The PDK used here is ASAP7 with modified .lib files: the timing, capacitance and power values were changed, while the .lef, .gds and wire RC files are unchanged. All results below are for the modified .lib, and differ from what the original PDK gives.

==> src/rtl/base_dbg_serial_arb.sv <==
// base_dbg_serial_arb: round-robin arbiter serialising requester words as framed packets
// Frame on sout: start bit, requester id MSB first, data slice index 0 first, even parity.
module base_dbg_serial_arb #(
    parameter int n = 4,
    parameter int w = 8,
    parameter int idw = (n == 1) ? 1 : $clog2(n)
) (
    input  logic           clk,
    input  logic           reset,
    input  logic [0:n-1]   req_v,
    input  logic [0:n*w-1] req_d,
    output logic [0:n-1]   req_r,
    output logic           sout,
    output logic           sout_v,
    output logic           busy
);
    localparam int mx = (idw > w) ? idw : w;
    localparam int cw = $clog2(mx + 1);
    localparam logic [2:0] IDLE = 3'd0, START = 3'd1, ID = 3'd2, DATA = 3'd3, PAR = 3'd4;

    logic [2:0]     state;
    logic [idw-1:0] ptr, sid, gi;
    logic [0:w-1]   sdat, word;
    logic [cw-1:0]  cnt;
    logic           par, found;

    always_comb begin
        found = 1'b0;
        gi = '0;
        for (int k = 0; k < n; k++) begin
            if (!found && req_v[(int'(ptr) + k) % n]) begin
                found = 1'b1;
                gi = idw'((int'(ptr) + k) % n);
            end
        end
        word = req_d[int'(gi)*w +: w];
        for (int i = 0; i < n; i++)
            req_r[i] = (state == IDLE) && !reset && found && (gi == idw'(i));
    end

    assign busy = state != IDLE;

    // sout always presents the bit belonging to the state being entered
    always_ff @(posedge clk) begin
        if (reset) begin
            state  <= IDLE;
            ptr    <= '0;
            sid    <= '0;
            sdat   <= '0;
            par    <= 1'b0;
            cnt    <= '0;
            sout   <= 1'b0;
            sout_v <= 1'b0;
        end else begin
            case (state)
                IDLE: begin
                    sout   <= found;
                    sout_v <= found;
                    if (found) begin
                        state <= START;
                        sid   <= gi;
                        sdat  <= word;
                        par   <= ^{gi, word};
                        ptr   <= (gi == idw'(n - 1)) ? '0 : gi + 1'b1;
                    end
                end
                START: begin
                    sout  <= sid[idw-1];
                    sid   <= sid << 1;
                    cnt   <= cw'(1);
                    state <= ID;
                end
                ID: begin
                    if (cnt == cw'(idw)) begin
                        sout  <= sdat[0];
                        sdat  <= sdat << 1;
                        cnt   <= cw'(1);
                        state <= DATA;
                    end else begin
                        sout <= sid[idw-1];
                        sid  <= sid << 1;
                        cnt  <= cnt + 1'b1;
                    end
                end
                DATA: begin
                    if (cnt == cw'(w)) begin
                        sout  <= par;
                        state <= PAR;
                    end else begin
                        sout <= sdat[0];
                        sdat <= sdat << 1;
                        cnt  <= cnt + 1'b1;
                    end
                end
                default: begin
                    sout   <= 1'b0;
                    sout_v <= 1'b0;
                    state  <= IDLE;
                end
            endcase
        end
    end
endmodule
==> config.mk <==
export PLATFORM = asap7
export DESIGN_NAME = base_dbg_serial_arb
export DESIGN_NICKNAME = d
export VERILOG_FILES = /design/src/rtl/base_dbg_serial_arb.sv
export SDC_FILE = /design/constraint.sdc
export NUM_CORES = 1
export LEC_CHECK = 0
export BC_NLDM_LIB_FILES = /design/modified/asap7sc7p5t_AO_RVT_FF_nldm_211120.lib /design/modified/asap7sc7p5t_INVBUF_RVT_FF_nldm_220122.lib /design/modified/asap7sc7p5t_OA_RVT_FF_nldm_211120.lib /design/modified/asap7sc7p5t_SIMPLE_RVT_FF_nldm_211120.lib /design/modified/asap7sc7p5t_SEQ_RVT_FF_nldm_220123.lib
export BUFFER_PORTS_ARGS = -buffer_cell BUFx2_ASAP7_75t_R
export CELL_PAD_IN_SITES_DETAIL_PLACEMENT = 1
export CELL_PAD_IN_SITES_GLOBAL_PLACEMENT = 2
export CORE_MARGIN = 3
export CORE_UTILIZATION = 30
export CORNER = BC
export CTS_CLUSTER_SIZE = 8
export DETAILED_ROUTE_END_ITERATION = 8
export PLACE_DENSITY_LB_ADDON = 0.1
export SLEW_MARGIN = 20
export SYNTH_ARGS = -nofsm -noshare
export SYNTH_HDL_FRONTEND = slang
export SYNTH_SLANG_ARGS = --single-unit
==> constraint.sdc <==
# times in ps, capacitances in fF
create_clock -name clk -period 515 [get_ports clk]
set_input_delay 103 -clock clk [delete_from_list [all_inputs] [get_ports clk]]
set_output_delay 103 -clock clk [all_outputs]
set_load 3 [all_outputs]
==> asap7_excerpts/config.mk <==
# Some lines of asap7/config.mk
# A value set with ?= is a default, which the design's own settings replace.
export DONT_USE_CELLS          = *x1p*_ASAP7* *xp*_ASAP7*
export DONT_USE_CELLS          += SDF* ICG*
export IO_PLACER_H             ?= M4
export IO_PLACER_V             ?= M5
export MIN_ROUTING_LAYER       ?= M2
export MIN_CLK_ROUTING_LAYER   ?= M4
export MAX_ROUTING_LAYER       ?= M7
==> asap7_excerpts/tech.lef <==
# Some lines of asap7/lef/asap7_tech_1x_201209.lef
LAYER M2
  TYPE ROUTING ;
  DIRECTION HORIZONTAL ;
  WIDTH 0.018 ;
  PITCH 0.045 0.036 ;
END M2
LAYER M3
  TYPE ROUTING ;
  DIRECTION VERTICAL ;
  PITCH 0.036 ;
  WIDTH 0.018 ;
END M3
LAYER M4
  TYPE ROUTING ;
  DIRECTION HORIZONTAL ;
  PITCH 0.048 ;
  WIDTH 0.024 ;
END M4
LAYER M5
  TYPE ROUTING ;
  DIRECTION VERTICAL ;
  PITCH 0.048 ;
  WIDTH 0.024 ;
END M5
LAYER M6
  TYPE ROUTING ;
  DIRECTION HORIZONTAL ;
  PITCH 0.064 ;
  WIDTH 0.032 ;
END M6
LAYER M7
  TYPE ROUTING ;
  DIRECTION VERTICAL ;
  PITCH 0.064 ;
  WIDTH 0.032 ;
  TYPE ROUTING ;
  DIRECTION VERTICAL ;
END M7
# Some lines of asap7/lef/asap7sc7p5t_28_R_1x_220121a.lef
SITE asap7sc7p5t
  CLASS CORE ;
  SIZE 0.054 BY 0.270 ;
END asap7sc7p5t
==> asap7_excerpts/setRC.tcl <==
# Some lines of asap7/setRC.tcl
# Resistance in kohm and capacitance in fF, per um of wire. Final timing uses extracted values instead.
set_layer_rc -layer M2 -resistance 4.62311E-02 -capacitance 1.84542E-01
set_layer_rc -layer M3 -resistance 3.63251E-02 -capacitance 1.53955E-01
set_layer_rc -layer M4 -resistance 2.03083E-02 -capacitance 1.89434E-01
set_layer_rc -layer M5 -resistance 1.93005E-02 -capacitance 1.71593E-01
set_layer_rc -layer M6 -resistance 1.18619E-02 -capacitance 1.76146E-01
set_layer_rc -layer M7 -resistance 1.25311E-02 -capacitance 1.47030E-01
set_wire_rc -signal -resistance 3.23151E-02 -capacitance 1.73323E-01
set_wire_rc -clock -resistance 5.13971E-02 -capacitance 1.44549E-01
==> asap7_excerpts/modified/cells.lib <==
/* Modified .lib (not the original ASAP7 values) */
/* Excerpt of the modified library that the flow read. It holds, for a selection of cell families,
   the type with the most instances after synthesis of the first run. It also covers part of the
   worst setup path after layout of the first run. Delay tables are given for some arcs of that
   path, cut to the rows and columns near its slews and loads. Of an arc's conditions, only those
   that set its delay on the path are kept. Further tables are examples, with their first few index
   points only. All files have the units and conditions of the first. Other cells, attributes and
   tables are omitted. */
/* /design/modified/asap7sc7p5t_AO_RVT_FF_nldm_211120.lib (modified) */
library (asap7sc7p5t_AO_RVT_FF_nldm_211120) {
  delay_model : table_lookup;
  capacitive_load_unit (1,ff);
  leakage_power_unit : "1pW";
  time_unit : "1ps";
  voltage_unit : "1V";
  nom_voltage : 0.77;
  lu_table_template (delay_template_7x7_x1) {
    variable_1 : input_net_transition;
    variable_2 : total_output_net_capacitance;
  }
  power_lut_template (power_template_7x7_x1) {
    variable_1 : input_transition_time;
    variable_2 : total_output_net_capacitance;
  }
  cell (AOI211x1_ASAP7_75t_R) {
    area : 0.17496;
    leakage_power () {
      value : 44.9607;
    }
    pin (Y) {
      direction : output;
      function : "(!A1 * !B * !C) + (!A2 * !B * !C)";
      internal_power () {
        related_pin : "C";
        when : "(!A1 * !A2 * !B)";
        rise_power (power_template_7x7_x1) {
          index_1 ("5, 10, 20");
          index_2 ("0.72, 1.44");
          values ( \
            "0.227253, 0.231215", \
            "0.222184, 0.224875", \
            "0.221167, 0.222357" \
          );
        }
      }
    }
    pin (A1) {
      direction : input;
      capacitance : 1.02566;
    }
    pin (A2) {
      direction : input;
      capacitance : 1.11664;
    }
    pin (B) {
      direction : input;
      capacitance : 1.09208;
    }
    pin (C) {
      direction : input;
      capacitance : 1.18684;
    }
  }
  cell (AOI221x1_ASAP7_75t_R) {
    area : 0.20412;
    pin (Y) {
      direction : output;
      function : "(!A1 * !B1 * !C) + (!A1 * !B2 * !C) + (!A2 * !B1 * !C) + (!A2 * !B2 * !C)";
      timing () {
        related_pin : "B1";
        timing_sense : negative_unate;
        timing_type : combinational;
        when : "(A1 * !A2 * B2 * !C)";
        cell_fall (delay_template_7x7_x1) {
          index_1 ("5, 10");
          index_2 ("5.76, 11.52");
          values ( \
            "26.6932, 46.6779", \
            "28.0545, 48.0242" \
          );
        }
      }
    }
    pin (A1) {
      direction : input;
      capacitance : 1.09274;
    }
    pin (A2) {
      direction : input;
      capacitance : 1.04127;
    }
    pin (B1) {
      direction : input;
      capacitance : 1.09542;
    }
    pin (B2) {
      direction : input;
      capacitance : 1.04966;
    }
    pin (C) {
      direction : input;
      capacitance : 1.06774;
    }
  }
}
/* /design/modified/asap7sc7p5t_INVBUF_RVT_FF_nldm_220122.lib (modified) */
library (asap7sc7p5t_INVBUF_RVT_FF_nldm_211120) {
  lu_table_template (delay_template_7x7_x1) {
    variable_1 : input_net_transition;
    variable_2 : total_output_net_capacitance;
  }
  cell (BUFx2_ASAP7_75t_R) {
    area : 0.0729;
    leakage_power () {
      value : 63.4944;
    }
    pin (Y) {
      direction : output;
      function : "A";
      timing () {
        related_pin : "A";
        timing_sense : positive_unate;
        timing_type : combinational;
        cell_rise (delay_template_7x7_x1) {
          index_1 ("5, 10");
          index_2 ("1.44, 2.88, 5.76, 11.52");
          values ( \
            "12.833, 15.1458, 19.2469, 27.0069", \
            "14.375, 16.6819, 20.7855, 28.5441" \
          );
        }
      }
    }
    pin (A) {
      direction : input;
      capacitance : 0.652057;
    }
  }
  cell (INVx1_ASAP7_75t_R) {
    area : 0.04374;
    leakage_power () {
      value : 27.3976;
    }
    pin (Y) {
      direction : output;
      function : "!A";
    }
    pin (A) {
      direction : input;
      capacitance : 0.731576;
    }
  }
  cell (INVx2_ASAP7_75t_R) {
    area : 0.05832;
    pin (Y) {
      direction : output;
      function : "!A";
      timing () {
        related_pin : "A";
        timing_sense : negative_unate;
        timing_type : combinational;
        cell_rise (delay_template_7x7_x1) {
          index_1 ("10, 20");
          index_2 ("1.44, 2.88");
          values ( \
            "3.64092, 4.94698", \
            "4.79019, 6.53248" \
          );
        }
      }
    }
    pin (A) {
      direction : input;
      capacitance : 1.41288;
    }
  }
}
/* /design/modified/asap7sc7p5t_OA_RVT_FF_nldm_211120.lib (modified) */
library (asap7sc7p5t_OA_RVT_FF_nldm_211120) {
  lu_table_template (delay_template_7x7_x1) {
    variable_1 : input_net_transition;
    variable_2 : total_output_net_capacitance;
  }
  power_lut_template (power_template_7x7_x1) {
    variable_1 : input_transition_time;
    variable_2 : total_output_net_capacitance;
  }
  cell (OA211x2_ASAP7_75t_R) {
    area : 0.11664;
    leakage_power () {
      value : 85.6986;
    }
    pin (Y) {
      direction : output;
      function : "(A1 * B * C) + (A2 * B * C)";
      internal_power () {
        related_pin : "C";
        when : "(!A1 * A2 * B)";
        rise_power (power_template_7x7_x1) {
          index_1 ("5, 10, 20");
          index_2 ("1.44, 2.88, 5.76");
          values ( \
            "0.237034, 0.24323, 0.252767", \
            "0.234835, 0.240822, 0.250442", \
            "0.232107, 0.237165, 0.240115" \
          );
        }
      }
    }
    pin (A1) {
      direction : input;
      capacitance : 0.535754;
    }
    pin (A2) {
      direction : input;
      capacitance : 0.564715;
    }
    pin (B) {
      direction : input;
      capacitance : 0.432647;
    }
    pin (C) {
      direction : input;
      capacitance : 0.442788;
    }
  }
  cell (OAI21x1_ASAP7_75t_R) {
    area : 0.11664;
    pin (Y) {
      direction : output;
      function : "(!A1 * !A2) + (!B)";
      timing () {
        related_pin : "A2";
        timing_sense : negative_unate;
        timing_type : combinational;
        cell_rise (delay_template_7x7_x1) {
          index_1 ("40, 80");
          index_2 ("5.76, 11.52, 23.04, 46.08");
          values ( \
            "18.7161, 28.248, 47.266, 85.2839", \
            "23.4641, 34.3996, 53.6059, 91.5428" \
          );
        }
      }
    }
    pin (A1) {
      direction : input;
      capacitance : 1.22682;
    }
    pin (A2) {
      direction : input;
      capacitance : 1.06813;
    }
    pin (B) {
      direction : input;
      capacitance : 1.3651;
    }
  }
}
/* /design/modified/asap7sc7p5t_SIMPLE_RVT_FF_nldm_211120.lib (modified) */
library (asap7sc7p5t_SIMPLE_RVT_FF_nldm_250407) {
  lu_table_template (delay_template_7x7) {
    variable_1 : input_net_transition;
    variable_2 : total_output_net_capacitance;
  }
  cell (AND3x1_ASAP7_75t_R) {
    area : 0.08748;
    cell_leakage_power : 60.6134;
    leakage_power () {
      value : 60.6134;
    }
    pin (Y) {
      direction : output;
      function : "(A * B * C)";
      timing () {
        related_pin : "B";
        timing_sense : positive_unate;
        timing_type : combinational;
        cell_rise (delay_template_7x7) {
          index_1 ("40, 80, 160");
          index_2 ("0.72, 1.44, 2.88");
          values ( \
            "14.2589, 15.9753, 18.8964", \
            "16.7888, 18.5393, 21.4867", \
            "20.3344, 22.1987, 25.2659" \
          );
        }
      }
    }
    pin (A) {
      direction : input;
      capacitance : 0.705588;
    }
    pin (B) {
      direction : input;
      capacitance : 0.661443;
    }
    pin (C) {
      direction : input;
      capacitance : 0.69705;
    }
  }
  cell (NAND2x1_ASAP7_75t_R) {
    area : 0.08748;
    cell_leakage_power : 67.9112;
    leakage_power () {
      value : 67.9112;
    }
    pin (Y) {
      direction : output;
      function : "(!A) + (!B)";
      timing () {
        related_pin : "A";
        timing_sense : negative_unate;
        timing_type : combinational;
        cell_rise (delay_template_7x7) {
          index_1 ("5, 10, 20");
          index_2 ("0.72, 1.44");
          values ( \
            "7.13454, 8.97662", \
            "8.64246, 10.4955", \
            "11.3108, 13.5156" \
          );
        }
      }
    }
    pin (A) {
      direction : input;
      capacitance : 1.46741;
    }
    pin (B) {
      direction : input;
      capacitance : 1.46955;
    }
  }
  cell (NOR2x1_ASAP7_75t_R) {
    area : 0.08748;
    cell_leakage_power : 34.4047;
    leakage_power () {
      value : 34.4047;
    }
    pin (Y) {
      direction : output;
      function : "(!A * !B)";
      timing () {
        related_pin : "A";
        timing_sense : negative_unate;
        timing_type : combinational;
        cell_rise (delay_template_7x7) {
          index_1 ("5, 10");
          index_2 ("0.72, 1.44, 2.88");
          values ( \
            "5.90341, 7.54702, 10.7617", \
            "6.96379, 8.65986, 11.8906" \
          );
        }
      }
    }
    pin (A) {
      direction : input;
      capacitance : 1.08944;
    }
    pin (B) {
      direction : input;
      capacitance : 1.10419;
    }
  }
  cell (OR3x1_ASAP7_75t_R) {
    area : 0.08748;
    cell_leakage_power : 48.7805;
    leakage_power () {
      value : 48.7805;
    }
    pin (Y) {
      direction : output;
      function : "(A) + (B) + (C)";
      timing () {
        related_pin : "A";
        timing_sense : positive_unate;
        timing_type : combinational;
        cell_rise (delay_template_7x7) {
          index_1 ("5, 10");
          index_2 ("0.72, 1.44");
          values ( \
            "5.99132, 7.23966", \
            "6.83532, 8.08524" \
          );
        }
      }
    }
    pin (A) {
      direction : input;
      capacitance : 0.653695;
    }
    pin (B) {
      direction : input;
      capacitance : 0.613187;
    }
    pin (C) {
      direction : input;
      capacitance : 0.646268;
    }
  }
  cell (XNOR2x2_ASAP7_75t_R) {
    area : 0.16038;
    cell_leakage_power : 175.976;
    leakage_power () {
      value : 175.976;
    }
    pin (Y) {
      direction : output;
      function : "(A * B) + (!A * !B)";
      timing () {
        related_pin : "A";
        timing_sense : non_unate;
        timing_type : combinational;
        cell_rise (delay_template_7x7) {
          index_1 ("5, 10");
          index_2 ("1.44, 2.88, 5.76");
          values ( \
            "17.4177, 19.3223, 22.7417", \
            "18.3882, 20.2973, 23.7134" \
          );
        }
      }
    }
    pin (A) {
      direction : input;
      capacitance : 1.0606;
    }
    pin (B) {
      direction : input;
      capacitance : 0.994053;
    }
  }
}
/* /design/modified/asap7sc7p5t_SEQ_RVT_FF_nldm_220123.lib (modified) */
library (asap7sc7p5t_SEQ_RVT_FF_nldm_220123) {
  lu_table_template (delay_template_7x7) {
    variable_1 : input_net_transition;
    variable_2 : total_output_net_capacitance;
  }
  power_lut_template (passive_power_template_7x1) {
    variable_1 : input_transition_time;
  }
  cell (DFFHQNx1_ASAP7_75t_R) {
    area : 0.2916;
    leakage_power () {
      value : 82.8839;
    }
    pin (QN) {
      direction : output;
      function : "IQN";
      timing () {
        related_pin : "CLK";
        timing_sense : non_unate;
        timing_type : rising_edge;
        cell_rise (delay_template_7x7) {
          index_1 ("5, 10");
          index_2 ("0.72, 1.44, 2.88");
          values ( \
            "28.6917, 31.5233, 36.153", \
            "30.0286, 32.8264, 37.4614" \
          );
        }
      }
    }
    pin (CLK) {
      direction : input;
      capacitance : 0.53767;
      internal_power () {
        when : "(!D * !QN)";
        fall_power (passive_power_template_7x1) {
          index_1 ("5, 10, 20");
          values ( \
            "0.810231, 0.803691, 0.79787" \
          );
        }
      }
    }
    pin (D) {
      direction : input;
      capacitance : 0.639991;
    }
    ff (IQN,IQNN) {
      clocked_on : "CLK";
      next_state : "!D";
    }
  }
}
# results with the modified .lib
# Cells and area after synthesis of the first run, for the excerpt's cell types
[synth_cell_usage] cell="OA211x2" n=30 total_area_um2=3.499
[synth_cell_usage] cell="DFFHQNx1" n=22 total_area_um2=6.415
[synth_cell_usage] cell="INVx1" n=20 total_area_um2=0.875
[synth_cell_usage] cell="AND3x1" n=15 total_area_um2=1.312
[synth_cell_usage] cell="AOI211x1" n=14 total_area_um2=2.449
[synth_cell_usage] cell="NAND2x1" n=12 total_area_um2=1.050
[synth_cell_usage] cell="OR3x1" n=10 total_area_um2=0.875
[synth_cell_usage] cell="NOR2x1" n=7 total_area_um2=0.612
[synth_cell_usage] cell="BUFx2" n=7 total_area_um2=0.510
[synth_cell_usage] cell="OAI21x1" n=6 total_area_um2=0.700
[synth_cell_usage] cell="AOI221x1" n=2 total_area_um2=0.408
[synth_cell_usage] cell="XNOR2x2" n=2 total_area_um2=0.321
[synth_cell_usage] cell="INVx2" n=1 total_area_um2=0.058
[synth_cell_usage] cell="other types (22)" n=74 total_area_um2=9.521
[synth_cell_usage] cell="total" n=222 total_area_um2=28.606

# Slew, load and delay along the final worst setup path of the first run
# Loads are pin plus wire capacitance. Wire resistance can move a delay away from a plain table lookup.
[layout_launch] path_kind="input -> output" input_arrival_ps=103.0
[layout_arcs] cell="BUFx2" arc="A -> Y" edges="fall -> fall" wire_delay_in_ps=0.1 input_slew_ps=0.2 output_load_fF=3.62 cell_delay_ps=14.9
[layout_arcs] cell="INVx2" arc="A -> Y" edges="fall -> rise" wire_delay_in_ps=0.3 input_slew_ps=12.6 output_load_fF=1.72 cell_delay_ps=4.1
[layout_arcs] cell="AOI221x1" arc="B1 -> Y" edges="rise -> fall" wire_delay_in_ps=0.2 input_slew_ps=5.1 output_load_fF=6.50 cell_delay_ps=28.9
[layout_arcs] cell="OAI21x1" arc="A2 -> Y" edges="fall -> rise" wire_delay_in_ps=0.5 input_slew_ps=63.1 output_load_fF=21.30 cell_delay_ps=44.3
[layout_arcs] cell="AND3x1" arc="B -> Y" edges="rise -> rise" wire_delay_in_ps=3.5 input_slew_ps=92.5 output_load_fF=0.76 cell_delay_ps=17.4
[layout_arcs] cell="BUFx2" arc="A -> Y" edges="rise -> rise" wire_delay_in_ps=0.1 input_slew_ps=6.9 output_load_fF=3.33 cell_delay_ps=16.1
[layout_capture] t_arrival_ps=233.8 t_required_ps=412.0 slack_ps=178.2

# results with the modified .lib
==> results.yml, run 1 <==
power:
  seqPwrFrac_pct: 35.1
  power.internal_mw: 0.172
  swShare_pct: 41.2
  p_clk_share_pct: 10.0
  p_per_area_nw_per_um2: 9010
  p_leak_nw: 13.6
  peakVddDrop_uv: 1530
  power_frac_comb_pct: 54.9
  power.switching_mw: 0.120
global_route:
  grt_max_degree: 21
  grt_pass1_wl_um: 1110
  grt_pass1_vias: 2073
  track_usage_pct: 3.44
  grt_overflow: 0
setup_path:
  crit_required_ps: 412
  crit_type: "input pin to output pin"
  cp_max_fo: 20
  reg2regPathDepth: 8
  arrival_ps: 234
  worstSetupStartpointType: "input pin"
  endpoint_kind: "output pin"
min_path:
  hold_path.class: "flip-flop to flip-flop"
  holdPathStages: 1
drt:
  first_iter_violations: 37
  dr.pass1.iters: 5
  via_count: 2171
  viasPerCell: 6.68
  routed_wl_um: 711
  wire_per_inst_um: 2.19
  drcViolationCount: 0
  ant_nets: 0
sta:
  finalWorstPathRequiredPeriod_ps: 337
  whs_ps: 34.8
  setup_slack_ps: 178
  finalSetupViolations: 0
  min_period_over_period_pct: 65.4
  hold_viol: 0
  relSlewSlack_pct: 70.5
  tns_ps: 0
  tightest_slew_ps: 94.4
  rsz0062_at_grt: "false"
  fmax_mhz: 2970
  maxSlewViolCount: 0
  skew_ps: 3.41
floorplanning:
  io_pins: 45
  die_h_um: 15.8
  row_count: 35
  dieArea_sq_um: 249
  coreArea_sq_um: 91.9
  initial_core_util_pct: 31.1
  die_w_um: 15.8
clock_network:
  cts_setup_buffers: 0
  cts_resized: 0
  cts_tree: "done"
  numCtsBuffers: 3
  clk_pin_slew_ps: 28
  cts-root-buf: "BUFx2"
  cts_buffer_depth: 2
  worstSkewPairLatency_ps: 36
  numClockSinks: 22
  cts_max_level: 1
  ctsHoldBuffers: 0
final_layout:
  area_growth_pct: 13.4
  diodes: 0
  drive_above_1_share_pct: 48.2
  final_nets: 295
synthesis:
  synth_area_sq_um: 28.6
  synth.area.top_cells: "DFFHQNx1 (22%), OA211x2 (12%), AOI211x1 (8.6%)"
  synth.largest_area_cell: "DFFHQNx1"
  syn-instance-count: 222
  synth-warning-count: 1
  syn-num-nets: 260
  synth.avg_cell_area_sq_um: 0.129
  synth_flop_cell: "DFFHQNx1"
  synthArstFlopShare_pct: 0
  netlist-cell-type-count: 35
  yosysTopAreaCellShare_pct: 22.4
  synth_seq_cells: 22
  synth-seq-area-share_pct: 22.4
place:
  io_buffers: 44
  hpwl_um: 598
  gp_congestion: 0.507
  dp_worst_setup_slack_ps: 176
job:
  max_cap_viol_count: 0
status:
  status: "completed"
## cell usage in the layout, fill, tap and decap left out, types with 3 or more instances in the layout
master	instances
AND2x2	10
AND3x1	15
AO211x2	9
AO21x1	10
AOI211x1	14
AOI21x1	3
BUFx2	47
DFFHQNx1	22
INVx1	20
NAND2x1	12
NOR2x1	7
OA211x2	30
OA21x2	13
OAI21x1	6
OAI22x1	3
OR2x2	3
OR3x1	10
## synth_stat cells (all sizes together) (2+ instances only)
master  instances
OA211          30
DFFHQN         22
INV            21
AND3           15
AOI211         14
BUF            14
NAND2          13
OA21           13
AO21           12
OR3            11
AND2           10
AO211           9
NOR2            7
OAI21           6
AOI21           3
OAI22           3
OR2             3
AO221           2
AO32            2
AOI221          2
NOR3            2
OR4             2
XNOR2           2
XOR2            2
## worst max-delay path, stage by stage
cell	delay, ps
BUFx2	15
INVx2	4
AOI221x1	29
OAI21x1	44
AND3x1	17
BUFx2	16
## worst paths after layout
check | to | startpoint | slack (ps)
worst max-delay path | req_r[0] | req_v[1] | 178
worst min-delay path | sdat[6] | sdat[6] | 35
worst max register to register | par | ptr[0] | 265
worst min register to register | sdat[6] | sdat[6] | 35
## final cells by class
cell class | count | area [sq um]
fill | 557 | 59.4
sequential | 22 | 6.42
tap | 70 | 2.04
timing repair buffer | 44 | 3.21
clock buffer | 3 | 0.219
inverter | 21 | 0.933
multi-input combinational | 165 | 19.6
## power groups by stage
| stage | logic, mW | clock network (mW) | registers [mW] |
|---|---|---|---|
| 5_1_grt | 0.170 | 0.0311 | 0.104 |
| 3_3_place_gp | 0.162 | 0 | 0.105 |
| 3_5_place_dp | 0.162 | 0 | 0.105 |
| 4_1_cts | 0.162 | 0.0296 | 0.103 |
| 2_1_floorplan | 0.155 | 0 | 0.102 |
| 6_report | 0.160 | 0.0291 | 0.103 |
## sequential cells by signal, summed over array words and instances, names as in the netlist
| name | count |
|---|---|
| par | 1 |
| sout | 1 |
| sdat | 8 |
| state | 3 |
| ptr | 2 |
| sid | 2 |
| cnt | 4 |
| sout_v | 1 |
## metrics by stage
| step | instances | cell area [sq um] | utilization (%) | power (mW) |
|---|---|---|---|---|
| after global placement | 322 | 32.2 | 35.1 | 0.268 |
| after floorplan | 222 | 28.6 | - | 0.257 |
| after CTS | 325 | 32.4 | 35.3 | 0.295 |
| final | 325 | 32.4 | 35.3 | 0.292 |
| after global routing | 325 | 32.4 | 35.3 | 0.304 |
| after detailed placement | 322 | 32.2 | 35.1 | 0.268 |
## cells by family (layout without fill, tap and decap cells)
| family | Yosys count | in the layout | synth area share (%) |
|---|---|---|---|
| compound gates | 97 | 97 | 45.8 |
| xor+xnor | 4 | 4 | 2.24 |
| buf+inv | 35 | 68 | 9.02 |
| flops | 22 | 22 | 22.4 |
| simple gates | 64 | 64 | 20.5 |
## routing by layer
layer | wire length, um | global-route usage (%) | share of wire (%) | vias up
M1 | - | - | - | 897
M7 | 0 | 0 | 0 | -
M2 | 263 | 6.62 | 37 | 1154
M4 | 111 | 2.74 | 16 | 25
M6 | 0 | 0 | 0 | 0
M5 | 22 | 1.09 | 3.1 | 0
M3 | 313 | 6.42 | 44 | 95
(Power assumes the default switching activity.)
==> inputs of run 2 (changes only) <==
==> constraint.sdc (replaced) <==
# times in ps, capacitances in fF
create_clock -name clk -period 310 [get_ports clk]
set_input_delay 62 -clock clk [delete_from_list [all_inputs] [get_ports clk]]
set_output_delay 62 -clock clk [all_outputs]
set_load 3 [all_outputs]
# results with the modified .lib
==> run 2 against run 1 <==
- clock power increased by 65%
- clock skew decreased by 0.60 ps
- die area stayed put
- sequential cell count did not move
- total power increased by 67%
- cell area grew 0.54%
- count of clock-buffer cells in the layout did not move
- cell count up 0.62%
- register-to-register slack got worse by 190 ps
- worst hold slack about the same
- worst setup slack got worse by 120 ps
- sequential power grew 66%
- critical path type is now flip-flop to output pin
- critical endpoint unchanged
- largest cell class unchanged
- largest power group unchanged
==> results.yml, run 2 (synthesis results as in run 1) <==
setup_path:
  endpoint_kind: "output pin"
  crit_type: "flip-flop to output pin"
  reg2regPathDepth: 10
  arrival_ps: 191
  worstSetupStartpointType: "flip-flop"
  r2r_end: "par"
  ff2ff_setup_slack_ps: 80
  cp_max_fo: 20
  crit_required_ps: 248
  timing.rr.start: "ptr[1]"
clock_network:
  cts_resized: 0
  cts_buffer_depth: 2
  cts_max_level: 1
  cts_setup_buffers: 0
  cts-root-buf: "BUFx2"
  ctsHoldBuffers: 0
  clk_pin_slew_ps: 28
  numCtsBuffers: 3
  numClockSinks: 22
  cts_tree: "done"
  worstSkewPairLatency_ps: 36
drt:
  first_iter_violations: 56
  viasPerCell: 6.62
  routed_wl_um: 730
  via_count: 2166
  ant_nets: 0
  wire_per_inst_um: 2.23
  dr.pass1.iters: 4
  drcViolationCount: 0
final_layout:
  final_cells: 327
  drive_above_1_share_pct: 48.6
  largest-register: "sdat"
  area_growth_pct: 14.0
  largest_reg_flops: 8
  mostFrequentLayoutCells: "BUFx2 (47), OA211x2 (30), DFFHQNx1 (22)"
  diodes: 0
  fillers: 579
  final_core_util_pct: 35.5
  seqCellArea_sq_um: 6.42
  multi_input_area_sq_um: 19.6
  reg_top3: "sdat (8), cnt (4), state (3)"
  final_nets: 297
  final_common_cell: "BUFx2"
status:
  status: "completed"
floorplanning:
  die_w_um: 15.8
  io_pins: 45
  dieArea_sq_um: 249
  row_count: 35
  die_h_um: 15.8
  coreArea_sq_um: 91.9
  initial_core_util_pct: 31.1
global_route:
  grt_util_m4_pct: 2.93
  grt-busiest-layer: "M3"
  grt_overflow: 0
  track_usage_pct: 3.53
  grt_use_m3_pct: 6.71
  grt_max_degree: 21
  grt_pass1_wl_um: 1120
  globalRoutem2Util_pct: 6.47
  grt_pass1_vias: 2151
place:
  hpwl_um: 615
  gp_congestion: 0.512
  io_buffers: 44
  dpl.cell_count: 324
sta:
  tightest_slew_ps: 85.4
  maxSlewViolCount: 0
  min_period_over_period_pct: 81.6
  rsz0062_at_grt: "false"
  hold_viol: 0
  fmax_mhz: 3950
  finalWorstPathRequiredPeriod_ps: 253
  skew_ps: 2.81
  tns_ps: 0
  relSlewSlack_pct: 73.3
  finalSetupViolations: 0
min_path:
  min-delay-start: "sdat[6]"
  hold_path.class: "flip-flop to flip-flop"
  min_to: "sdat[6]"
  holdPathStages: 1
job:
  max_cap_viol_count: 0
power:
  p_per_area_nw_per_um2: 15000
  peakVddDrop_uv: 2520
  p_leak_nw: 13.7
-- run 2: cell count changes in the layout (fill, tap and decap cells not counted), sizes merged --
cell | before | now
BUF | 47 | 49
-- run 2: final cells by class --
cell class | instances | share of cell area, %
Multi-Input combinational cell | 165 | 60.2
Sequential cell | 22 | 19.7
Timing Repair Buffer | 46 | 10.4
Tap cell | 70 | 6.26
Inverter | 21 | 2.86
Clock buffer | 3 | 0.671
-- run 2: per-stage QoR --
stage	instance area (sq um)	hold WS, ps	power [mW]	setup WS (ps)
finish	32.6	34.9	0.489	57.0
floorplan	28.6	32.8	0.427	83.1
global placement	32.4	33.8	0.448	47.8
CTS	32.6	35.2	0.495	52.9
detailed placement	32.4	34.1	0.449	47.3
global route	32.6	36.0	0.511	46.7
-- run 2: power breakdown --
part | total (mW) | leakage (nW) | internal (mW) | switching, mW
Clock | 0.0480 | 0.0952 | 0.0147 | 0.0334
Combinational | 0.270 | 11.6 | 0.124 | 0.146
Sequential | 0.171 | 1.95 | 0.149 | 0.0215
Total | 0.489 | 13.7 | 0.288 | 0.201
-- run 2: layer usage --
layer,wire length [um],vias to the layer above,part of all wire (%)
M1,-,901,-
M2,267,1163,37
M3,326,80,45
M4,106,22,15
M5,29,0,4.0
M6,0,0,0
M7,0,-,0
-- run 2: critical path, stage by stage, from the launching register on --
cell	delay [ps]
DFFHQNx1	49
INVx1	8
OA211x2	24
OAI21x1	38
AND3x1	17
BUFx2	16
-- run 2: how the worst max path moves through the flow --
stage / start / to
after floorplan: req_v[1] / par
after global placement: req_v[2] / par
after detailed placement: req_v[2] / par
after CTS: ptr[1] / req_r[0]
after global routing: ptr[1] / req_r[0]
final: ptr[1] / req_r[0]
==> inputs of run 3 (changes only) <==
--- a/config.mk
+++ b/config.mk
@@ -5,6 +5,7 @@
 export SDC_FILE = /design/constraint.sdc
 export NUM_CORES = 1
 export LEC_CHECK = 0
+export ABC_AREA = 1
 export BC_NLDM_LIB_FILES = /design/modified/asap7sc7p5t_AO_RVT_FF_nldm_211120.lib /design/modified/asap7sc7p5t_INVBUF_RVT_FF_nldm_220122.lib /design/modified/asap7sc7p5t_OA_RVT_FF_nldm_211120.lib /design/modified/asap7sc7p5t_SIMPLE_RVT_FF_nldm_211120.lib /design/modified/asap7sc7p5t_SEQ_RVT_FF_nldm_220123.lib
 export BUFFER_PORTS_ARGS = -buffer_cell BUFx2_ASAP7_75t_R
 export CELL_PAD_IN_SITES_DETAIL_PLACEMENT = 1
==> constraint.sdc (replaced) <==
# times in ps, capacitances in fF
create_clock -name clk -period 210 [get_ports clk]
set_input_delay 42 -clock clk [delete_from_list [all_inputs] [get_ports clk]]
set_output_delay 42 -clock clk [all_outputs]
set_load 3 [all_outputs]
# results with the modified .lib
==> run 3 against run 2 <==
- the run now ends with negative setup slack unresolved
- cell area rose by 20%
- clock skew increased by 0.49 ps
- routed wire length grew 1.9%
- worst hold slack got worse by 6.6 ps
- count of clock-buffer cells in the layout increased by 1
- cell count increased by 33%
- sequential cell count is the same
- global-route usage is 0.094 points lower
- worst setup slack got worse by 100 ps
- register-to-register slack lost 120 ps
- area after synthesis increased by 7.1%
- largest cell class unchanged
==> results.yml, run 3 <==
synthesis:
  synth.avg_cell_area_sq_um: 0.107
  synthArstFlopShare_pct: 0
  synth_xor_area_share_pct: 5.62
  synth.most_common_cell: "INVx1"
  yosysTopAreaCellShare_pct: 20.9
  synth_seq_cells: 22
  synth_fa_ha_area_share_pct: 0
  syn-instance-count: 286
  synth_compound_area_share_pct: 28.3
  synth-seq-area-share_pct: 20.9
  synth_common_cells: "INVx1 (58), OAI21x1 (38), NOR2x1 (37)"
  synth_comb_area_leader: "simple AND/OR/NAND/NOR gates"
  syn-num-nets: 324
  synth-warning-count: 1
  netlist-cell-type-count: 33
  yosys.area_share.simple_pct: 31.7
  synth_flop_cell: "DFFHQNx1"
  synth.area.top_cells: "DFFHQNx1 (21%), OAI21x1 (14%), NOR2x1 (11%)"
  synth_area_sq_um: 30.6
  synth.largest_area_cell: "DFFHQNx1"
setup_path:
  crit_type: "flip-flop to output pin"
  cp_slowest_cell: "DFFHQNx2"
  timing.rr.start: "ptr[0]"
  endpoint_kind: "output pin"
  worstSetupStartpointType: "flip-flop"
  cp_max_fo: 5
  slowest_delay_ps: 47
  r2r_end: "par"
  reg2regPathDepth: 17
  crit_required_ps: 168
  arrival_ps: 211
  ff2ff_setup_slack_ps: -42
  crit_chain: "BUFx6f, OR2x6, OAI21x1, AND2x4, OAI21x1, NOR2x1, OAI21x1, BUFx6f, INVx3, BUFx6f, AND3x1, BUFx3"
clock_network:
  numCtsBuffers: 3
  cts_max_level: 1
  clk_pin_slew_ps: 30
  cts-root-buf: "BUFx2"
  cts_tree: "done"
  ctsHoldBuffers: 0
  worstSkewPairLatency_ps: 37
  numClockSinks: 22
  cts_buffer_depth: 2
global_route:
  grt_pass1_wl_um: 1170
  track_usage_pct: 3.44
  grt_max_degree: 13
  grt_overflow: 0
  grt_pass1_vias: 2399
final_layout:
  final_common_cell: "INVx1"
  area_growth_pct: 27.6
  diodes: 0
  reg_top3: "sdat (8), cnt (4), state (3)"
  drive_above_1_share_pct: 39.5
  largest_reg_flops: 8
  final_nets: 401
  largest-register: "sdat"
  mostFrequentLayoutCells: "INVx1 (57), BUFx2 (43), OAI21x1 (38)"
  finalInstanceArea_sq_um: 39.1
status:
  status: "finished, violations left"
  violations: "negative setup slack"
drt:
  wl_m3_um: 335
  wl_m2_um: 270
  via_count: 2398
  ant_nets: 0
  dr_wl_m4_um: 83
  viasPerCell: 5.53
  wire_per_inst_um: 1.71
  routed_wl_um: 744
  drcViolationCount: 0
  dr.pass1.iters: 2
  first_iter_violations: 56
floorplanning:
  die_w_um: 16.1
  row_count: 36
  coreArea_sq_um: 97.6
  initial_core_util_pct: 31.4
  dieArea_sq_um: 259
  die_h_um: 16.1
  io_pins: 45
sta:
  tightest_slew_ps: 43.0
  finalSetupViolations: 14
  skew_ps: 3.30
  min_period_over_period_pct: 120
  rsz0062_at_grt: "true"
  finalWorstPathRequiredPeriod_ps: 253
  setup_slack_ps: -43.0
  relSlewSlack_pct: 86.6
  maxSlewViolCount: 0
  whs_ps: 28.3
  hold_viol: 0
  fmax_mhz: 3950
min_path:
  hold_path.class: "input pin to flip-flop"
  min_to: "state[2]"
  min-delay-start: "reset"
  holdPathStages: 3
place:
  gp_congestion: 0.519
  dpl_cell_area_sq_um: 37.2
  hpwl_um: 641
  io_buffers: 44
job:
  max_cap_viol_count: 0
-- run 3: cell count changes after synthesis, sizes merged, moves of 7 or more --
| cell | change |
|---|---|
| OR3 | -9 |
| INV | +39 |
| AND2 | +18 |
| OA211 | -26 |
| OAI21 | +32 |
| AO211 | -9 |
| NOR2 | +30 |
| AOI211 | -13 |
| XOR2 | +7 |
-- run 3: cells by family (layout without fill, tap and decap cells) --
logic type | Yosys count | count (layout)
AOI/OAI and AO/OA | 78 | 78
xor gates and xnor gates | 10 | 10
buffers and inverters | 70 | 146
DFF | 22 | 22
and+or+nand+nor | 106 | 106
-- run 3: per-stage QoR --
stage | setup slack, ps | std cells | utilization (%) | TNS (ps)
after global routing | -50.8 | 434 | 40.0 | -378
after CTS | -42.2 | 433 | 39.9 | -269
after floorplan | -23.6 | 286 | - | -23.6
after global placement | -30.9 | 419 | 38.1 | -107
after detailed placement | -32.6 | 419 | 38.1 | -114
final | -43.0 | 434 | 40.0 | -274
-- run 3: final cells by class --
class | count | area [sq um]
Fill cell | 675 | 58.6
Multi-Input combinational cell | 194 | 20.4
Timing Repair Buffer | 81 | 6.94
Sequential cell | 22 | 6.43
Inverter | 60 | 2.73
Tap cell | 72 | 2.10
Clock buffer | 4 | 0.394
Timing Repair inverter | 1 | 0.0583
-- run 3: worst max-delay path by stage --
stage / from / endpoint / slack [ps] / cells after the start
after floorplan: ptr[0] / par / -24 / 15
after global placement: req_v[1] / par / -31 / 18
after detailed placement: ptr[0] / par / -33 / 18
after CTS: ptr[0] / req_r[1] / -42 / 12
after global routing: ptr[0] / par / -51 / 17
final: ptr[0] / req_r[1] / -43 / 12
-- run 3: timing repair --
item	in CTS	in global routing
setup buffers	7	1
resized for setup	19	1
setup endpoints to repair	9	14
pin swaps	11	2
gates cloned	3	0
-- run 3: critical path: cells and delay by family, from the launching register on --
kind / cells / cell delay [ps]
AOI/OAI and AO/OA: 3 / 17
DFF: 1 / 47
buffers and inverters: 5 / 62
and+or+nand+nor: 4 / 42
-- run 3: per-layer routing --
layer,vias to the layer above,track usage (%),share of wire (%)
M2,1234,6.48,36
M3,83,6.56,45
M5,0,1.50,7.3
M4,29,2.35,11
M1,1052,-,-
M7,-,0,0
M6,0,0,0
Power of run 3 is not shown: default switching activity piles up to over one toggle a cycle in this logic, so the estimate is an artifact.
